Note: the PDK is modified. The flow below ran on IHP SG13G2 with a modified .lib file, in which the cells' delays, pin capacitances and power were randomly rescaled. The results are therefore not those of the original IHP SG13G2. The other PDK files (.lef, .gds, wire RC) are unchanged.

**src/rtl/bus_interface_unit.sv**
```systemverilog
// Multiplexed external-bus master: a 16-bit address goes out in two byte phases, then one
// data phase that can stall on pin_rdy; it ends with either a response or a timeout error.
module bus_interface_unit #(
  parameter int WAIT_TIMEOUT = 15
) (
  input  logic        clk,
  input  logic        rst_n,
  input  logic        req_valid,
  output logic        req_ready,
  input  logic [15:0] req_addr,
  input  logic        req_we,
  input  logic [7:0]  req_wdata,
  output logic        rsp_valid,
  output logic [7:0]  rsp_rdata,
  output logic        rsp_err,
  output logic        busy,
  input  logic        pin_rdy,
  output logic [7:0]  uo_out,
  input  logic [7:0]  uio_in,
  output logic [7:0]  uio_out,
  output logic [7:0]  uio_oe,
  output logic [2:0]  dbg_state
);

  typedef enum logic [2:0] {
    IDLE    = 3'd0,
    ADDR_HI = 3'd1,
    ADDR_LO = 3'd2,
    DATA    = 3'd3,
    DONE    = 3'd4
  } state_t;

  localparam logic [3:0] WAIT_LAST = 4'(WAIT_TIMEOUT - 1);

  state_t      state;
  logic [3:0]  wait_cnt;
  logic [15:0] addr_q;
  logic        we_q;
  logic [7:0]  wdata_q;

  assign dbg_state = state;

  // Handshake: a request is taken on any rising edge where req_valid and req_ready are both 1.
  // Every output is a register loaded with the value belonging to the state being entered,
  // so the pins always describe the current state and nothing passes straight through.
  always_ff @(posedge clk) begin
    if (!rst_n) begin
      state     <= IDLE;
      wait_cnt  <= 4'd0;
      addr_q    <= 16'h0000;
      we_q      <= 1'b0;
      wdata_q   <= 8'h00;
      req_ready <= 1'b1;
      busy      <= 1'b0;
      rsp_valid <= 1'b0;
      rsp_rdata <= 8'h00;
      rsp_err   <= 1'b0;
      uo_out    <= 8'h00;
      uio_out   <= 8'h00;
      uio_oe    <= 8'h00;
    end else begin
      rsp_valid <= 1'b0;
      case (state)
        IDLE: begin
          if (req_valid) begin
            addr_q    <= req_addr;
            we_q      <= req_we;
            wdata_q   <= req_wdata;
            state     <= ADDR_HI;
            req_ready <= 1'b0;
            busy      <= 1'b1;
            uo_out    <= req_addr[15:8];
            uio_out   <= {7'b0, ~req_we};
            uio_oe    <= 8'h01;
          end
        end
        ADDR_HI: begin
          state  <= ADDR_LO;
          uo_out <= addr_q[7:0];
        end
        ADDR_LO: begin
          state    <= DATA;
          wait_cnt <= 4'd0;
          if (we_q) begin
            uio_out <= wdata_q;
            uio_oe  <= 8'hFF;
          end else begin
            uio_out <= 8'h00;
            uio_oe  <= 8'h00;
          end
        end
        DATA: begin
          if (pin_rdy || wait_cnt == WAIT_LAST) begin
            state     <= DONE;
            rsp_valid <= 1'b1;
            rsp_err   <= ~pin_rdy;
            rsp_rdata <= (pin_rdy && !we_q) ? uio_in : 8'h00;
            uo_out    <= 8'h00;
            uio_out   <= 8'h00;
            uio_oe    <= 8'h00;
          end else begin
            wait_cnt <= wait_cnt + 4'd1;
          end
        end
        DONE: begin
          state     <= IDLE;
          req_ready <= 1'b1;
          busy      <= 1'b0;
        end
        default: begin
          state     <= IDLE;
          req_ready <= 1'b1;
          busy      <= 1'b0;
          uo_out    <= 8'h00;
          uio_out   <= 8'h00;
          uio_oe    <= 8'h00;
        end
      endcase
    end
  end

endmodule

```
**config.mk**
```make
export PLATFORM = ihp-sg13g2
export DESIGN_NAME = bus_interface_unit
export DESIGN_NICKNAME = d
export VERILOG_FILES = /design/src/rtl/bus_interface_unit.sv
export SDC_FILE = /design/constraint.sdc
export NUM_CORES = 1
export LEC_CHECK = 0
export BUFFER_PORTS_ARGS = -buffer_cell sg13g2_buf_2
export CORE_AREA = 18 18 145 148
export DETAILED_ROUTE_END_ITERATION = 8
export DIE_AREA = 0 0 163 166
export LIB_FILES = /design/modified/sg13g2_stdcell_typ_1p20V_25C.lib
export PLACE_DENSITY = 0.49
export SLEW_MARGIN = 20
export SYNTH_ARGS = -nofsm -noshare
export SYNTH_HDL_FRONTEND = slang
export SYNTH_SLANG_ARGS = --single-unit
```
**constraint.sdc**
```tcl
create_clock -name clk -period 1.7 [get_ports clk]
set_input_delay 0.34 -clock clk [delete_from_list [all_inputs] [get_ports clk]]
set_output_delay 0.34 -clock clk [all_outputs]
set_load 0.1 [all_outputs]
```
**ihp-sg13g2_excerpts/config.mk**
```make
# Excerpt of ihp-sg13g2/config.mk
# A value set with ?= is a default, which the design's own settings replace.
export DONT_USE_CELLS += \
sg13g2_lgcp_1 \
sg13g2_sighold \
sg13g2_slgcp_1 \
sg13g2_dfrbp_2
export IO_PLACER_V ?= Metal2
export IO_PLACER_H ?= Metal3
export CORE_MARGIN ?= 17.5
export PLACE_DENSITY ?= 0.65
export MIN_ROUTING_LAYER    ?= Metal2
export MAX_ROUTING_LAYER    ?= Metal5
```
**ihp-sg13g2_excerpts/tech.lef**
```lef
# Excerpt of ihp-sg13g2/lef/sg13g2_tech.lef
LAYER Metal2
  TYPE ROUTING ;
  DIRECTION VERTICAL ;
  PITCH 0.48 ;
  WIDTH 0.20 ;
END Metal2
LAYER Metal3
  TYPE ROUTING ;
  DIRECTION HORIZONTAL ;
  PITCH 0.42 ;
  WIDTH 0.20 ;
END Metal3
LAYER Metal4
  TYPE ROUTING ;
  DIRECTION VERTICAL ;
  PITCH 0.48 ;
  WIDTH 0.20 ;
END Metal4
LAYER Metal5
  TYPE ROUTING ;
  DIRECTION HORIZONTAL ;
  PITCH 0.42 ;
  WIDTH 0.20 ;
END Metal5
# Excerpt of ihp-sg13g2/lef/sg13g2_stdcell.lef
SITE CoreSite
  CLASS CORE ;
  SIZE 0.48 BY 3.78 ;
END CoreSite
```
**ihp-sg13g2_excerpts/setRC.tcl**
```tcl
# Excerpt of ihp-sg13g2/setRC.tcl
# kohm/um and pF/um, for estimates until the routed wires are extracted.
set_layer_rc -layer Metal2 -resistance 2.53519E-03 -capacitance 1.69121E-04
set_layer_rc -layer Metal3 -resistance 1.54329E-03 -capacitance 1.82832E-04
set_layer_rc -layer Metal4 -resistance 6.31424E-04 -capacitance 1.66454E-04
set_layer_rc -layer Metal5 -resistance 6.84051E-04 -capacitance 8.57431E-05
set_wire_rc -signal -resistance 2.07259E-03 -capacitance 1.73072E-04
set_wire_rc -clock -resistance 2.48603E-03 -capacitance 1.44812E-04
```
**ihp-sg13g2_excerpts/modified/cells.lib**
```liberty
/* modified .lib (not the original values) */
/* An excerpt, not the whole library; the values are the modified ones that the flow read. It holds,
   for a selection of cell families, the type with the most instances after synthesis of the first
   run. Some cells of the worst setup path after synthesis of the first run are included. Delay
   tables are given for some arcs of that path, cut to the rows and columns near its slews and
   loads. Further tables are examples, with their first few index points only. Other cells,
   attributes and tables are omitted. */
/* /design/modified/sg13g2_stdcell_typ_1p20V_25C.lib (modified) */
library (sg13g2_stdcell_typ_1p20V_25C) {
  delay_model : table_lookup;
  capacitive_load_unit (1,pf);
  leakage_power_unit : "1pW";
  time_unit : "1ns";
  voltage_unit : "1V";
  nom_voltage : 1.2;
  power_lut_template (POWER_7x7ds1) {
    variable_1 : input_transition_time;
    variable_2 : total_output_net_capacitance;
  }
  lu_table_template (TIMING_DELAY_7x7ds1) {
    variable_1 : input_net_transition;
    variable_2 : total_output_net_capacitance;
  }
  power_lut_template (passive_POWER_7x1ds1) {
    variable_1 : input_transition_time;
  }
  cell (sg13g2_a21oi_1) {
    area : 9.072;
    cell_leakage_power : 75.5548;
    pin (Y) {
      direction : "output";
      function : "!((A1*A2)+B1)";
      max_capacitance : 0.3;
      timing () {
        related_pin : "A1";
        timing_sense : negative_unate;
        timing_type : combinational;
        cell_rise (TIMING_DELAY_7x7ds1) {
          index_1 ("0.0186, 0.0966");
          index_2 ("0.001, 0.0234");
          values ( \
            "0.0426883, 0.16262", \
            "0.0661095, 0.192157" \
          );
        }
      }
    }
    pin (A1) {
      direction : "input";
      capacitance : 0.0030742;
    }
    pin (A2) {
      direction : "input";
      capacitance : 0.00311048;
    }
    pin (B1) {
      direction : "input";
      capacitance : 0.00293586;
    }
  }
  cell (sg13g2_and2_1) {
    area : 9.072;
    cell_leakage_power : 79.8138;
    pin (X) {
      direction : "output";
      function : "(A*B)";
      max_capacitance : 0.3;
      timing () {
        related_pin : "A";
        timing_sense : positive_unate;
        timing_type : combinational;
        cell_rise (TIMING_DELAY_7x7ds1) {
          index_1 ("0.0186, 0.0966");
          index_2 ("0.001, 0.0234, 0.039");
          values ( \
            "0.0550269, 0.112118, 0.148392", \
            "0.0817444, 0.139643, 0.175854" \
          );
        }
      }
      internal_power () {
        related_pin : "B";
        rise_power (POWER_7x7ds1) {
          index_1 ("0.0186, 0.0966, 0.174");
          index_2 ("0.001, 0.0234");
          values ( \
            "0.00397314, 0.00417777", \
            "0.00384779, 0.00403098", \
            "0.00382496, 0.00397766" \
          );
        }
      }
    }
    pin (A) {
      direction : "input";
      capacitance : 0.00266969;
    }
    pin (B) {
      direction : "input";
      capacitance : 0.00266293;
    }
  }
  cell (sg13g2_buf_1) {
    area : 7.2576;
    cell_leakage_power : 75.0156;
    pin (X) {
      direction : "output";
      function : "A";
      max_capacitance : 0.3;
      timing () {
        related_pin : "A";
        timing_sense : positive_unate;
        timing_type : combinational;
        cell_rise (TIMING_DELAY_7x7ds1) {
          index_1 ("0.3294, 0.6408");
          index_2 ("0.0648, 0.108, 0.18");
          values ( \
            "0.181144, 0.249563, 0.363711", \
            "0.207273, 0.275437, 0.389513" \
          );
        }
      }
    }
    pin (A) {
      direction : "input";
      capacitance : 0.00244446;
    }
  }
  cell (sg13g2_dfrbpq_1) {
    area : 48.9888;
    cell_leakage_power : 260.363;
    pin (Q) {
      direction : "output";
      function : "IQ";
      max_capacitance : 0.3;
      timing () {
        related_pin : "CLK";
        timing_sense : non_unate;
        timing_type : rising_edge;
        cell_rise (TIMING_DELAY_7x7ds1) {
          index_1 ("0.0186, 0.0966");
          index_2 ("0.108, 0.18");
          values ( \
            "0.365027, 0.524369", \
            "0.395414, 0.554857" \
          );
        }
      }
    }
    pin (CLK) {
      direction : "input";
      capacitance : 0.0026035;
      internal_power () {
        rise_power (passive_POWER_7x1ds1) {
          index_1 ("0.0186, 0.0966, 0.174");
          values ( \
            "0.00806416, 0.00778216, 0.00780144" \
          );
        }
      }
    }
    pin (D) {
      direction : "input";
      capacitance : 0.00133444;
    }
    pin (RESET_B) {
      direction : "input";
      capacitance : 0.00478146;
    }
    ff (IQ,IQN) {
      clear : "RESET_B'";
      clocked_on : "CLK";
      next_state : "D";
    }
  }
  cell (sg13g2_inv_1) {
    area : 5.4432;
    cell_leakage_power : 23.9412;
    pin (Y) {
      direction : "output";
      function : "!(A)";
      max_capacitance : 0.3;
      timing () {
        related_pin : "A";
        timing_sense : negative_unate;
        timing_type : combinational;
        cell_rise (TIMING_DELAY_7x7ds1) {
          index_1 ("0.0186, 0.0966");
          index_2 ("0.001, 0.0234, 0.039");
          values ( \
            "0.0113106, 0.0466933, 0.0704754", \
            "0.0219084, 0.0700585, 0.0947881" \
          );
        }
      }
    }
    pin (A) {
      direction : "input";
      capacitance : 0.00272408;
    }
  }
  cell (sg13g2_mux2_1) {
    area : 18.144;
    cell_leakage_power : 167.511;
    pin (X) {
      direction : "output";
      function : "(!S*A0)+(S*A1)";
      max_capacitance : 0.3;
      timing () {
        related_pin : "A0";
        timing_sense : positive_unate;
        timing_type : combinational;
        cell_rise (TIMING_DELAY_7x7ds1) {
          index_1 ("0.0186, 0.0966");
          index_2 ("0.001, 0.0234, 0.039");
          values ( \
            "0.0521009, 0.0986729, 0.127947", \
            "0.0755211, 0.122313, 0.15165" \
          );
        }
      }
      internal_power () {
        related_pin : "S";
        rise_power (POWER_7x7ds1) {
          index_1 ("0.0186, 0.0966, 0.174");
          index_2 ("0.001, 0.0234");
          values ( \
            "0.00671681, 0.00699845", \
            "0.00664922, 0.00691658", \
            "0.00662613, 0.0068411" \
          );
        }
      }
    }
    pin (A0) {
      direction : "input";
      capacitance : 0.00211322;
    }
    pin (A1) {
      direction : "input";
      capacitance : 0.0021923;
    }
    pin (S) {
      direction : "input";
      capacitance : 0.00383824;
    }
  }
  cell (sg13g2_nand2_1) {
    area : 7.2576;
    cell_leakage_power : 37.373;
    pin (Y) {
      direction : "output";
      function : "!(A*B)";
      max_capacitance : 0.3;
      timing () {
        related_pin : "A";
        timing_sense : negative_unate;
        timing_type : combinational;
        cell_rise (TIMING_DELAY_7x7ds1) {
          index_1 ("0.0186, 0.0966, 0.174");
          index_2 ("0.001, 0.0234, 0.039");
          values ( \
            "0.0134036, 0.0512476, 0.0767566", \
            "0.0257863, 0.0764127, 0.102832", \
            "0.0319658, 0.0963517, 0.125926" \
          );
        }
      }
    }
    pin (A) {
      direction : "input";
      capacitance : 0.00265506;
    }
    pin (B) {
      direction : "input";
      capacitance : 0.00273987;
    }
  }
  cell (sg13g2_nor2_1) {
    area : 7.2576;
    cell_leakage_power : 36.4863;
    pin (Y) {
      direction : "output";
      function : "!(A+B)";
      max_capacitance : 0.3;
      timing () {
        related_pin : "A";
        timing_sense : negative_unate;
        timing_type : combinational;
        cell_rise (TIMING_DELAY_7x7ds1) {
          index_1 ("0.0186, 0.0966, 0.174");
          index_2 ("0.001, 0.0234, 0.039");
          values ( \
            "0.0255882, 0.105479, 0.160245", \
            "0.0400225, 0.124464, 0.179414", \
            "0.0478655, 0.14103, 0.19668" \
          );
        }
      }
    }
    pin (A) {
      direction : "input";
      capacitance : 0.00231092;
    }
    pin (B) {
      direction : "input";
      capacitance : 0.00221849;
    }
  }
  cell (sg13g2_o21ai_1) {
    area : 9.072;
    cell_leakage_power : 87.3816;
    pin (Y) {
      direction : "output";
      function : "!((A1+A2)*B1)";
      max_capacitance : 0.3;
      timing () {
        related_pin : "A1";
        timing_sense : negative_unate;
        timing_type : combinational;
        cell_rise (TIMING_DELAY_7x7ds1) {
          index_1 ("0.0186, 0.0966, 0.174");
          index_2 ("0.001, 0.0234");
          values ( \
            "0.0340892, 0.11405", \
            "0.0486276, 0.130576", \
            "0.0580808, 0.14472" \
          );
        }
      }
    }
    pin (A1) {
      direction : "input";
      capacitance : 0.00252866;
    }
    pin (A2) {
      direction : "input";
      capacitance : 0.00250545;
    }
    pin (B1) {
      direction : "input";
      capacitance : 0.00240722;
    }
  }
  cell (sg13g2_or2_1) {
    area : 9.072;
    cell_leakage_power : 73.5328;
    pin (X) {
      direction : "output";
      function : "(A+B)";
      max_capacitance : 0.3;
      timing () {
        related_pin : "A";
        timing_sense : positive_unate;
        timing_type : combinational;
        cell_rise (TIMING_DELAY_7x7ds1) {
          index_1 ("0.0186, 0.0966, 0.174");
          index_2 ("0.001, 0.0234");
          values ( \
            "0.0377657, 0.0819685", \
            "0.0626654, 0.107219", \
            "0.078723, 0.123859" \
          );
        }
      }
    }
    pin (A) {
      direction : "input";
      capacitance : 0.00172812;
    }
    pin (B) {
      direction : "input";
      capacitance : 0.00160798;
    }
  }
  cell (sg13g2_tiehi) {
    area : 7.2576;
    cell_leakage_power : 31.9364;
    pin (L_HI) {
      direction : "output";
      function : "1";
    }
  }
}
```
Results with the modified .lib:
**Use of the excerpt's cells after synthesis of the first run**

Instances and area:

| library cell | number | total area (um^2) |
|---|---|---|
| dfrbpq_1 | 54 | 2645.4 |
| and2_1 | 36 | 326.6 |
| nand2_1 | 28 | 203.2 |
| mux2_1 | 27 | 489.9 |
| o21ai_1 | 24 | 217.7 |
| buf_1 | 17 | 123.4 |
| nor2_1 | 17 | 123.4 |
| a21oi_1 | 16 | 145.2 |
| inv_1 | 15 | 81.6 |
| or2_1 | 1 | 9.1 |
| tiehi | 1 | 7.3 |
| types not in the excerpt (14) | 34 | 382.7 |
| all cells | 270 | 4755.4 |

**Slew, load and delay along the worst setup path after synthesis of the first run**

OpenSTA, ideal clock, no wires.

- Path type: register -> output
- Clock arrival at the launching flip-flop: 0.0000 ns

Arcs:

| library cell | arc | transitions | slew at the input (ns) | fanout | load (pF) | arc delay (ns) |
|---|---|---|---|---|---|---|
| dfrbpq_1 | CLK to Q | rise to rise | 0.0000 | 8 | 0.1176 | 0.3789 |
| buf_1 | A to X | rise to rise | 0.3845 | 1 | 0.1000 | 0.2415 |

- Arrival: 0.6204 ns
- Required time: 1.3600 ns
- Setup slack: 0.7396 ns

Results with the modified .lib:
==> results of run 1 <==
worst max path at each step:
stage          depth (start not counted)         to    startpoint  slack [ns]
2_1_floorplan                          1  uio_oe[2]     uio_oe[6]        0.74
3_5_place_dp                           4  uo_out[6]       pin_rdy        0.68
3_3_place_gp                           4  uo_out[5]       pin_rdy        0.69
5_1_grt                                7  addr_q[4]  dbg_state[0]        0.67
6_report                               4  uo_out[6]   wait_cnt[1]        0.78
4_1_cts                                7  addr_q[6]  dbg_state[0]        0.75
sequential cells by signal (all words and copies together), names as in the netlist, 2 cells and up:
signal and count:
uo_out 8, rsp_rdata 8, uio_out 8, addr_q 8, dbg_state 3, wdata_q 8, uio_oe 2, wait_cnt 4
layer usage:
metal	GRT usage [%]	routed length, µm
Metal5	0	0
Metal2	12.25	5367
Metal3	7.150	3772
Metal4	0	56
cells in the final DEF (no fill, tap or decap), drive strengths merged, types with 7 or more instances in the layout:
| master | Yosys | final |
|---|---|---|
| and2 | 37 | 37 |
| o21ai | 24 | 24 |
| mux2 | 27 | 27 |
| tiehi | 1 | 54 |
| a21oi | 17 | 17 |
| inv | 15 | 17 |
| nor2 | 17 | 17 |
| buf | 22 | 102 |
| nand2 | 28 | 28 |
| dfrbpq | 54 | 54 |
| nor3 | 7 | 7 |
final cells by class:
class | count | area, µm²
multi-input cells | 178 | 1831
clock buffers | 9 | 130.6
fillers | 1083 | 10380
flip-flops and latches | 54 | 2645
repair buffers | 93 | 811.0
inverters | 15 | 81.65
clock inverters | 2 | 10.89
tie cells | 54 | 391.9
cell families after synthesis:
group	synth area share, %
AND/OR/NAND/NOR	19.04
multiplexers	10.30
buffers and inverters	5.723
other	0.1526
AO/OA/AOI/OAI	9.155
flip-flops	55.63
synthesized netlist by cell type:
cell      instances
nor2b_2           1
and2_2            1
nand3b_1          4
or2_1             1
buf_4             4
buf_1            17
nor4_2            1
buf_2             1
mux2_1           27
nand3_1           2
nand2_1          28
a22oi_1           3
nor4_1            1
o21ai_1          24
tiehi             1
a21oi_1          16
nor2_1           17
nand2b_1          2
and2_1           36
nor3_1            7
a21oi_2           1
dfrbpq_1         54
a21o_1            2
inv_1            15
nor2b_1           4
power groups by stage:
stage                     sequential (mW)  combinational, mW  clock (mW)
final                                1.35              0.364       0.402
after global routing                 1.35              0.399       0.473
after CTS                            1.35              0.370       0.428
after detailed placement             1.36              0.369           0
after global placement               1.36              0.368           0
after floorplan                      1.48              0.159           0
critical path, delay by kind of cell (launching register included):
kind	cells	cell delay [ns]
AO/OA/AOI/OAI	2	0.40
flip-flops	1	0.16
multiplexers	1	0.16
AND/OR/NAND/NOR	1	0.11
per-stage QoR:
step	util (%)	area, µm²
2_1_floorplan	-	5140
3_3_place_gp	35.37	5761
3_5_place_dp	35.37	5761
4_1_cts	36.24	5902
5_1_grt	36.24	5902
6_report	36.24	5902
==> results.tsv, run 1 <==
stage	metric	value	unit
power	Pint	1.556	mW
sta	max-fanout violation count	0	
clock_network	CTS tree	done	
floorplan	number of tapcells	0	
drt	Vias/cell	4.802	
floorplan	Site Rows	34	
floorplan	Ports	76	
floorplan	die width	163	µm
power	Design Power	2.111	mW
sta	period utilisation layout	54.22	%
drt	DR iter-0 viols	52	
power	sequential share of power	63.7	%
setup_path	CP Max Fanout	8	
global_routing	vias in the first global route	2099	
drt	post-DR wirelength/cell	22.71	µm
power	Sw Ratio	26.27	%
place	Port Buffers	75	
clock_network	Root Buffer Master	buf_4	
floorplan	initial core utilization	29.20	%
setup_path	critical path's slowest cell	a22oi_1	
clock_network	Post-CTS Hold Buffers	0	
global_routing	GR Util All Layers	4.722	%
sta	unrepaired setup endpoints after global routing	no	
place	DP Cell Count	394	
sta	fmax	1085	MHz
setup_path	reg-to-reg endpoint	uo_out[6]	
sta	Max-slew headroom	84.74	%
sta	Slew Viols, Final	0	
sta	Post-Route Skew	0.004945	ns
setup_path	Cell Chain, Critical Path	and2_2, a21oi_2, a22oi_1, mux2_1	
min_path	Hold Path Sink	uio_out[6]	
global_routing	first-pass GRT wire length	14.20	mm
logic_synthesis	warnings from Yosys	1	
setup_path	R2R setup slack	0.78	ns
power	Net Switching	0.5545	mW
layout	# diodes	0	
logic_synthesis	#FFs+latches synth	54	
setup_path	slowest stage delay, CP	0.32	ns
floorplan	die area	27060	µm²
logic_synthesis	Synth area leader	dfrbpq_1	
job	max_cap viols	0	
power	Clk pwr share	19.0	%
clock_network	Num CTS Buffers	9	
clock_network	H-tree levels	3	
min_path	HP Class	flop to flop	
clock_network	clock latency at the later pin of the worst-skew pair	0.13	ns
clock_network	clock buffer depth	2	
sta	setup violators final	0	
setup_path	CP Class	flop to flop	
logic_synthesis	top post-synthesis cells by area	dfrbpq_1 56%, mux2_1 10%, and2_1 6.9%, o21ai_1 4.6%, nand2_1 4.3%	
setup_path	Critical Path AT	0.96	ns
sta	Worst-Margin Slew	0.3827	ns
global_routing	GRT Residual Overflow	0	
clock_network	post_cts resized	0	
clock_network	Worst-path clk slew	0.03	ns
clock_network	# Post-CTS Setup Buffers	0	
setup_path	worst reg-to-reg path cell count	4	
drt	Antenna Nets Post-Route	0	
floorplan	Core ar.	16290	µm²
place	Detail Placement HPWL	7.450	mm
logic_synthesis	Unique masters post-synth	25	
drt	DRC viols	0	
logic_synthesis	Synth Instances	270	
outcome	run status	finished, final reports clean	
place	worst slack, placed	0.6810	ns
min_path	hold_sp	wdata_q[6]	
layout	fin cells	405	
power	Peak supply drop	4.131	mV
layout	Syn-to-layout area delta	24.11	%
drt	first-pass iteration count of the detailed router	3	
setup_path	CP required	1.73	ns
sta	fin crit period	0.9218	ns
clock_network	Num Clock Sinks	54	
drt	via count	1945	
setup_path	crit path launch type	flop	
logic_synthesis	Yosys top cell area share	55.63	%
sta	final worst slack	0.7782	ns
layout	share of post-route cells with drive strength above 1	21.73	%
floorplan	die height	166	µm
logic_synthesis	Netlist Area Pre-Place	4756	µm²
sta	Hold Worst Slack	0.1986	ns
sta	Final Hold Viols	0	
drt	final WL	9.196	mm
layout	Nets	442	
sta	setup TNS	0	ns
power	Cell Pwr Density	357.7	nW/µm²
power	LEAKAGE	369.9	nW
global_routing	initial antenna violation count	0	
power	Combinational Power Share	17.3	%
min_path	hold depth	2	
setup_path	CP Capture Type	flop	
logic_synthesis	Avg Cell Area, Syn	17.61	µm²
place	GPL Wtd Cong	0.4883	
logic_synthesis	register area share after synthesis	55.63	%
setup_path	RR Startpoint	wait_cnt[1]	
global_routing	largest net degree at the start of global routing	9	
(Power assumes the default switching activity.)
==> inputs of run 2 (changes only) <==
--- a/config.mk
+++ b/config.mk
@@ -5,10 +5,11 @@
 export SDC_FILE = /design/constraint.sdc
 export NUM_CORES = 1
 export LEC_CHECK = 0
+export ABC_AREA = 1
 export BUFFER_PORTS_ARGS = -buffer_cell sg13g2_buf_2
-export CORE_AREA = 18 18 145 148
+export CORE_AREA = 18 18 148 151
 export DETAILED_ROUTE_END_ITERATION = 8
-export DIE_AREA = 0 0 163 166
+export DIE_AREA = 0 0 166 169
 export LIB_FILES = /design/modified/sg13g2_stdcell_typ_1p20V_25C.lib
 export PLACE_DENSITY = 0.49
 export SLEW_MARGIN = 20
==> constraint.sdc (replaced) <==
create_clock -name clk -period 0.85 [get_ports clk]
set_input_delay 0.17 -clock clk [delete_from_list [all_inputs] [get_ports clk]]
set_output_delay 0.17 -clock clk [all_outputs]
set_load 0.1 [all_outputs]
Results with the modified .lib:
==> results.tsv, run 2 <==
stage	metric	value	unit	change
global_routing	initial antenna violation count	0		unchanged
floorplan	Ports	76		unchanged
clock_network	Num CTS Buffers	9		unchanged
sta	Max-slew headroom	92.84	%	+8.1 points
global_routing	GR Util All Layers	4.921	%	+0.20 points
setup_path	CP Max Fanout	6		-2
drt	DRC viols	0		unchanged
clock_network	H-tree levels	3		unchanged
sta	Slew Viols, Final	0		unchanged
sta	fmax	1446	MHz	+33%
logic_synthesis	most frequent cell after synthesis	nand2_1		
logic_synthesis	compound-gate portion of the synthesized area	14.42	%	+5.3 points
logic_synthesis	Primary FF master, synth	dfrbpq_1		
layout	most frequent cells in the layout	75 x buf_2, 60 x nand2_1, 54 x dfrbpq_1, 54 x tiehi, 53 x inv_1		
setup_path	CP Capture Type	flop		
outcome	run status	finished, final reports clean		
setup_path	R2R setup slack	0.16	ns	-0.62 ns
sta	max-fanout violation count	0		unchanged
sta	Post-Route Skew	0.002272	ns	-0.002673 ns
sta	setup TNS	0	ns	unchanged
logic_synthesis	Unique masters post-synth	22		-12%
clock_network	clock latency at the later pin of the worst-skew pair	0.13	ns	about the same
setup_path	Critical Path AT	0.73	ns	-0.23 ns
clock_network	clock buffer depth	2		unchanged
layout	Syn-to-layout area delta	24.21	%	about the same
clock_network	Root Buffer Master	buf_4		
floorplan	die width	166	µm	+1.8%
sta	Final Hold Viols	0		unchanged
place	Port Buffers	75		unchanged
drt	DR WL Metal3	4.473	mm	+19%
clock_network	Post-CTS Hold Buffers	0		unchanged
setup_path	crit path launch type	flop		
floorplan	initial core utilization	29.84	%	+0.64 points
job	max_cap viols	0		unchanged
layout	Nets	521		+18%
logic_synthesis	Avg Cell Area, Syn	14.62	µm²	-17%
sta	unrepaired setup endpoints after global routing	no		
global_routing	vias in the first global route	2467		+18%
logic_synthesis	largest family of logic cells by synthesized area	simple AND/OR/NAND/NOR gates		
drt	first-pass iteration count of the detailed router	4		+1
clock_network	Num Clock Sinks	54		unchanged
sta	Worst-Margin Slew	0.1796	ns	-0.2031 ns
place	Detail Placement HPWL	8.079	mm	+8.4%
drt	DR iter-0 viols	110		+110%
sta	fin crit period	0.6917	ns	-0.2301 ns
layout	share of post-route cells with drive strength above 1	21.28	%	-0.45 points
global_routing	first-pass GRT wire length	15.38	mm	+8.3%
drt	final WL	9.860	mm	+7.2%
floorplan	Site Rows	34		unchanged
logic_synthesis	Synth Instances	340		+26%
power	Cell Pwr Density	828.3	nW/µm²	+130%
drt	Antenna Nets Post-Route	0		unchanged
logic_synthesis	register area share after synthesis	53.23	%	-2.4 points
logic_synthesis	Netlist Area Pre-Place	4970	µm²	+4.5%
drt	via count	2331		+20%
layout	Design Area, Final	6173	µm²	+4.6%
place	GPL Wtd Cong	0.5211		+6.7%
floorplan	die area	28050	µm²	+3.7%
sta	Hold Worst Slack	0.1438	ns	-0.05477 ns
logic_synthesis	area share of xor/xnor cells in the synthesized design	0	%	unchanged
clock_network	Worst-path clk slew	0.03	ns	about the same
floorplan	die height	169	µm	+1.8%
drt	post-DR wirelength/cell	20.37	µm	-10%
setup_path	CP Class	flop to flop		
drt	Metal2 wire length	5.258	mm	-2.0%
logic_synthesis	Post-synth top cells	60 x nand2_1, 54 x dfrbpq_1, 51 x inv_1, 51 x o21ai_1, 28 x a21oi_1		
layout	leading cell type in the layout, fill and taps excluded	buf_2		
global_routing	GRT Residual Overflow	0		unchanged
logic_synthesis	post-synthesis mux area share	0	%	-10 points
drt	Metal4 WL	113	µm	+100%
logic_synthesis	Synth area leader	dfrbpq_1		
min_path	HP Class	primary input to flop		
clock_network	post_cts resized	0		unchanged
layout	# diodes	0		unchanged
floorplan	number of tapcells	0		unchanged
place	dpl cell area	6031	µm²	+4.7%
global_routing	largest net degree at the start of global routing	9		unchanged
logic_synthesis	post-synthesis simple-gate area fraction	22.53	%	+3.5 points
power	Peak supply drop	6.240	mV	+51%
logic_synthesis	#FFs+latches synth	54		unchanged
logic_synthesis	top post-synthesis cells by area	dfrbpq_1 53%, o21ai_1 9.3%, nand2_1 8.8%, inv_1 5.6%, a21oi_1 5.1%		
logic_synthesis	warnings from Yosys	1		unchanged
sta	period utilisation layout	81.37	%	+27 points
clock_network	CTS tree	done		
floorplan	Core ar.	16660	µm²	+2.3%
setup_path	CP required	0.89	ns	-0.84 ns
drt	Vias/cell	4.816		+0.28%
clock_network	# Post-CTS Setup Buffers	0		unchanged
power	LEAKAGE	367.6	nW	-0.63%
sta	setup violators final	0		unchanged
logic_synthesis	Yosys top cell area share	53.23	%	-2.4 points
## run 2: cell count changes in the layout (fill, tap and decap cells not counted), moves of 7 or more
cell / delta
nand2_1: +32
mux2_1: -27
nor2b_1: +19
o21ai_1: +27
nand3_1: +12
and2_1: -36
a21oi_1: +12
inv_1: +36
nor2b_2: +7
## run 2: where the power goes
| part | switching, mW | internal [mW] |
|---|---|---|
| logic | 1.16 | 0.311 |
| clock network | 0.526 | 0.267 |
| registers | 0.0882 | 2.76 |
| total | 1.78 | 3.34 |
## run 2: cell type report
cell class / count / area [µm²]
Fill cell: 1136 / 10480
Sequential cell: 54 / 2645
Multi-Input combinational cell: 212 / 1836
Timing Repair Buffer: 99 / 854.6
Tie cell: 54 / 391.9
Inverter: 54 / 303.0
Clock buffer: 9 / 130.6
Clock inverter: 2 / 10.89
## run 2: per-stage QoR
| stage | total power, mW | instances | setup slack, ns | utilization, % |
|---|---|---|---|---|
| floorplan | 4.045 | 393 | 0.02493 | - |
| global placement | 4.355 | 473 | 0.1390 | 36.21 |
| detailed placement | 4.362 | 473 | 0.1347 | 36.21 |
| CTS | 5.195 | 484 | 0.1278 | 37.06 |
| global route | 5.435 | 484 | 0.05428 | 37.06 |
| finish | 5.113 | 484 | 0.1583 | 37.06 |
## run 2: cells by family (layout without fill, tap and decap cells)
| group | count (synthesis) | count (layout) |
|---|---|---|
| AND/OR/NAND/NOR | 133 | 133 |
| AO/OA/AOI/OAI | 79 | 79 |
| buffers and inverters | 73 | 164 |
| flip-flops | 54 | 54 |
| other | 1 | 54 |
## run 2: routing by layer
layer,share of wire (%),vias up,global-route usage (%)
Metal1,-,1335,-
Metal2,53,968,12.41
Metal3,45,26,7.860
Metal4,1.1,2,0
Metal5,0.14,-,0
## run 2: final timing paths
path	from	end	cells after the start
max	dbg_state[2]	uio_out[7]	9
min	uio_in[7]	rsp_rdata[7]	3
max reg2reg	dbg_state[2]	uio_out[7]	9
min reg2reg	rsp_rdata[0]	rsp_rdata[0]	2
## run 2: worst max-delay path, stage by stage (launching register included)
cell and delay [ns]:
dfrbpq_1 0.17, inv_1 0.03, nand2_1 0.04, nor2_2 0.05
inv_1 0.03, o21ai_1 0.12, buf_1 0.09, o21ai_1 0.03
nand2_1 0.02, nor2b_2 0.01
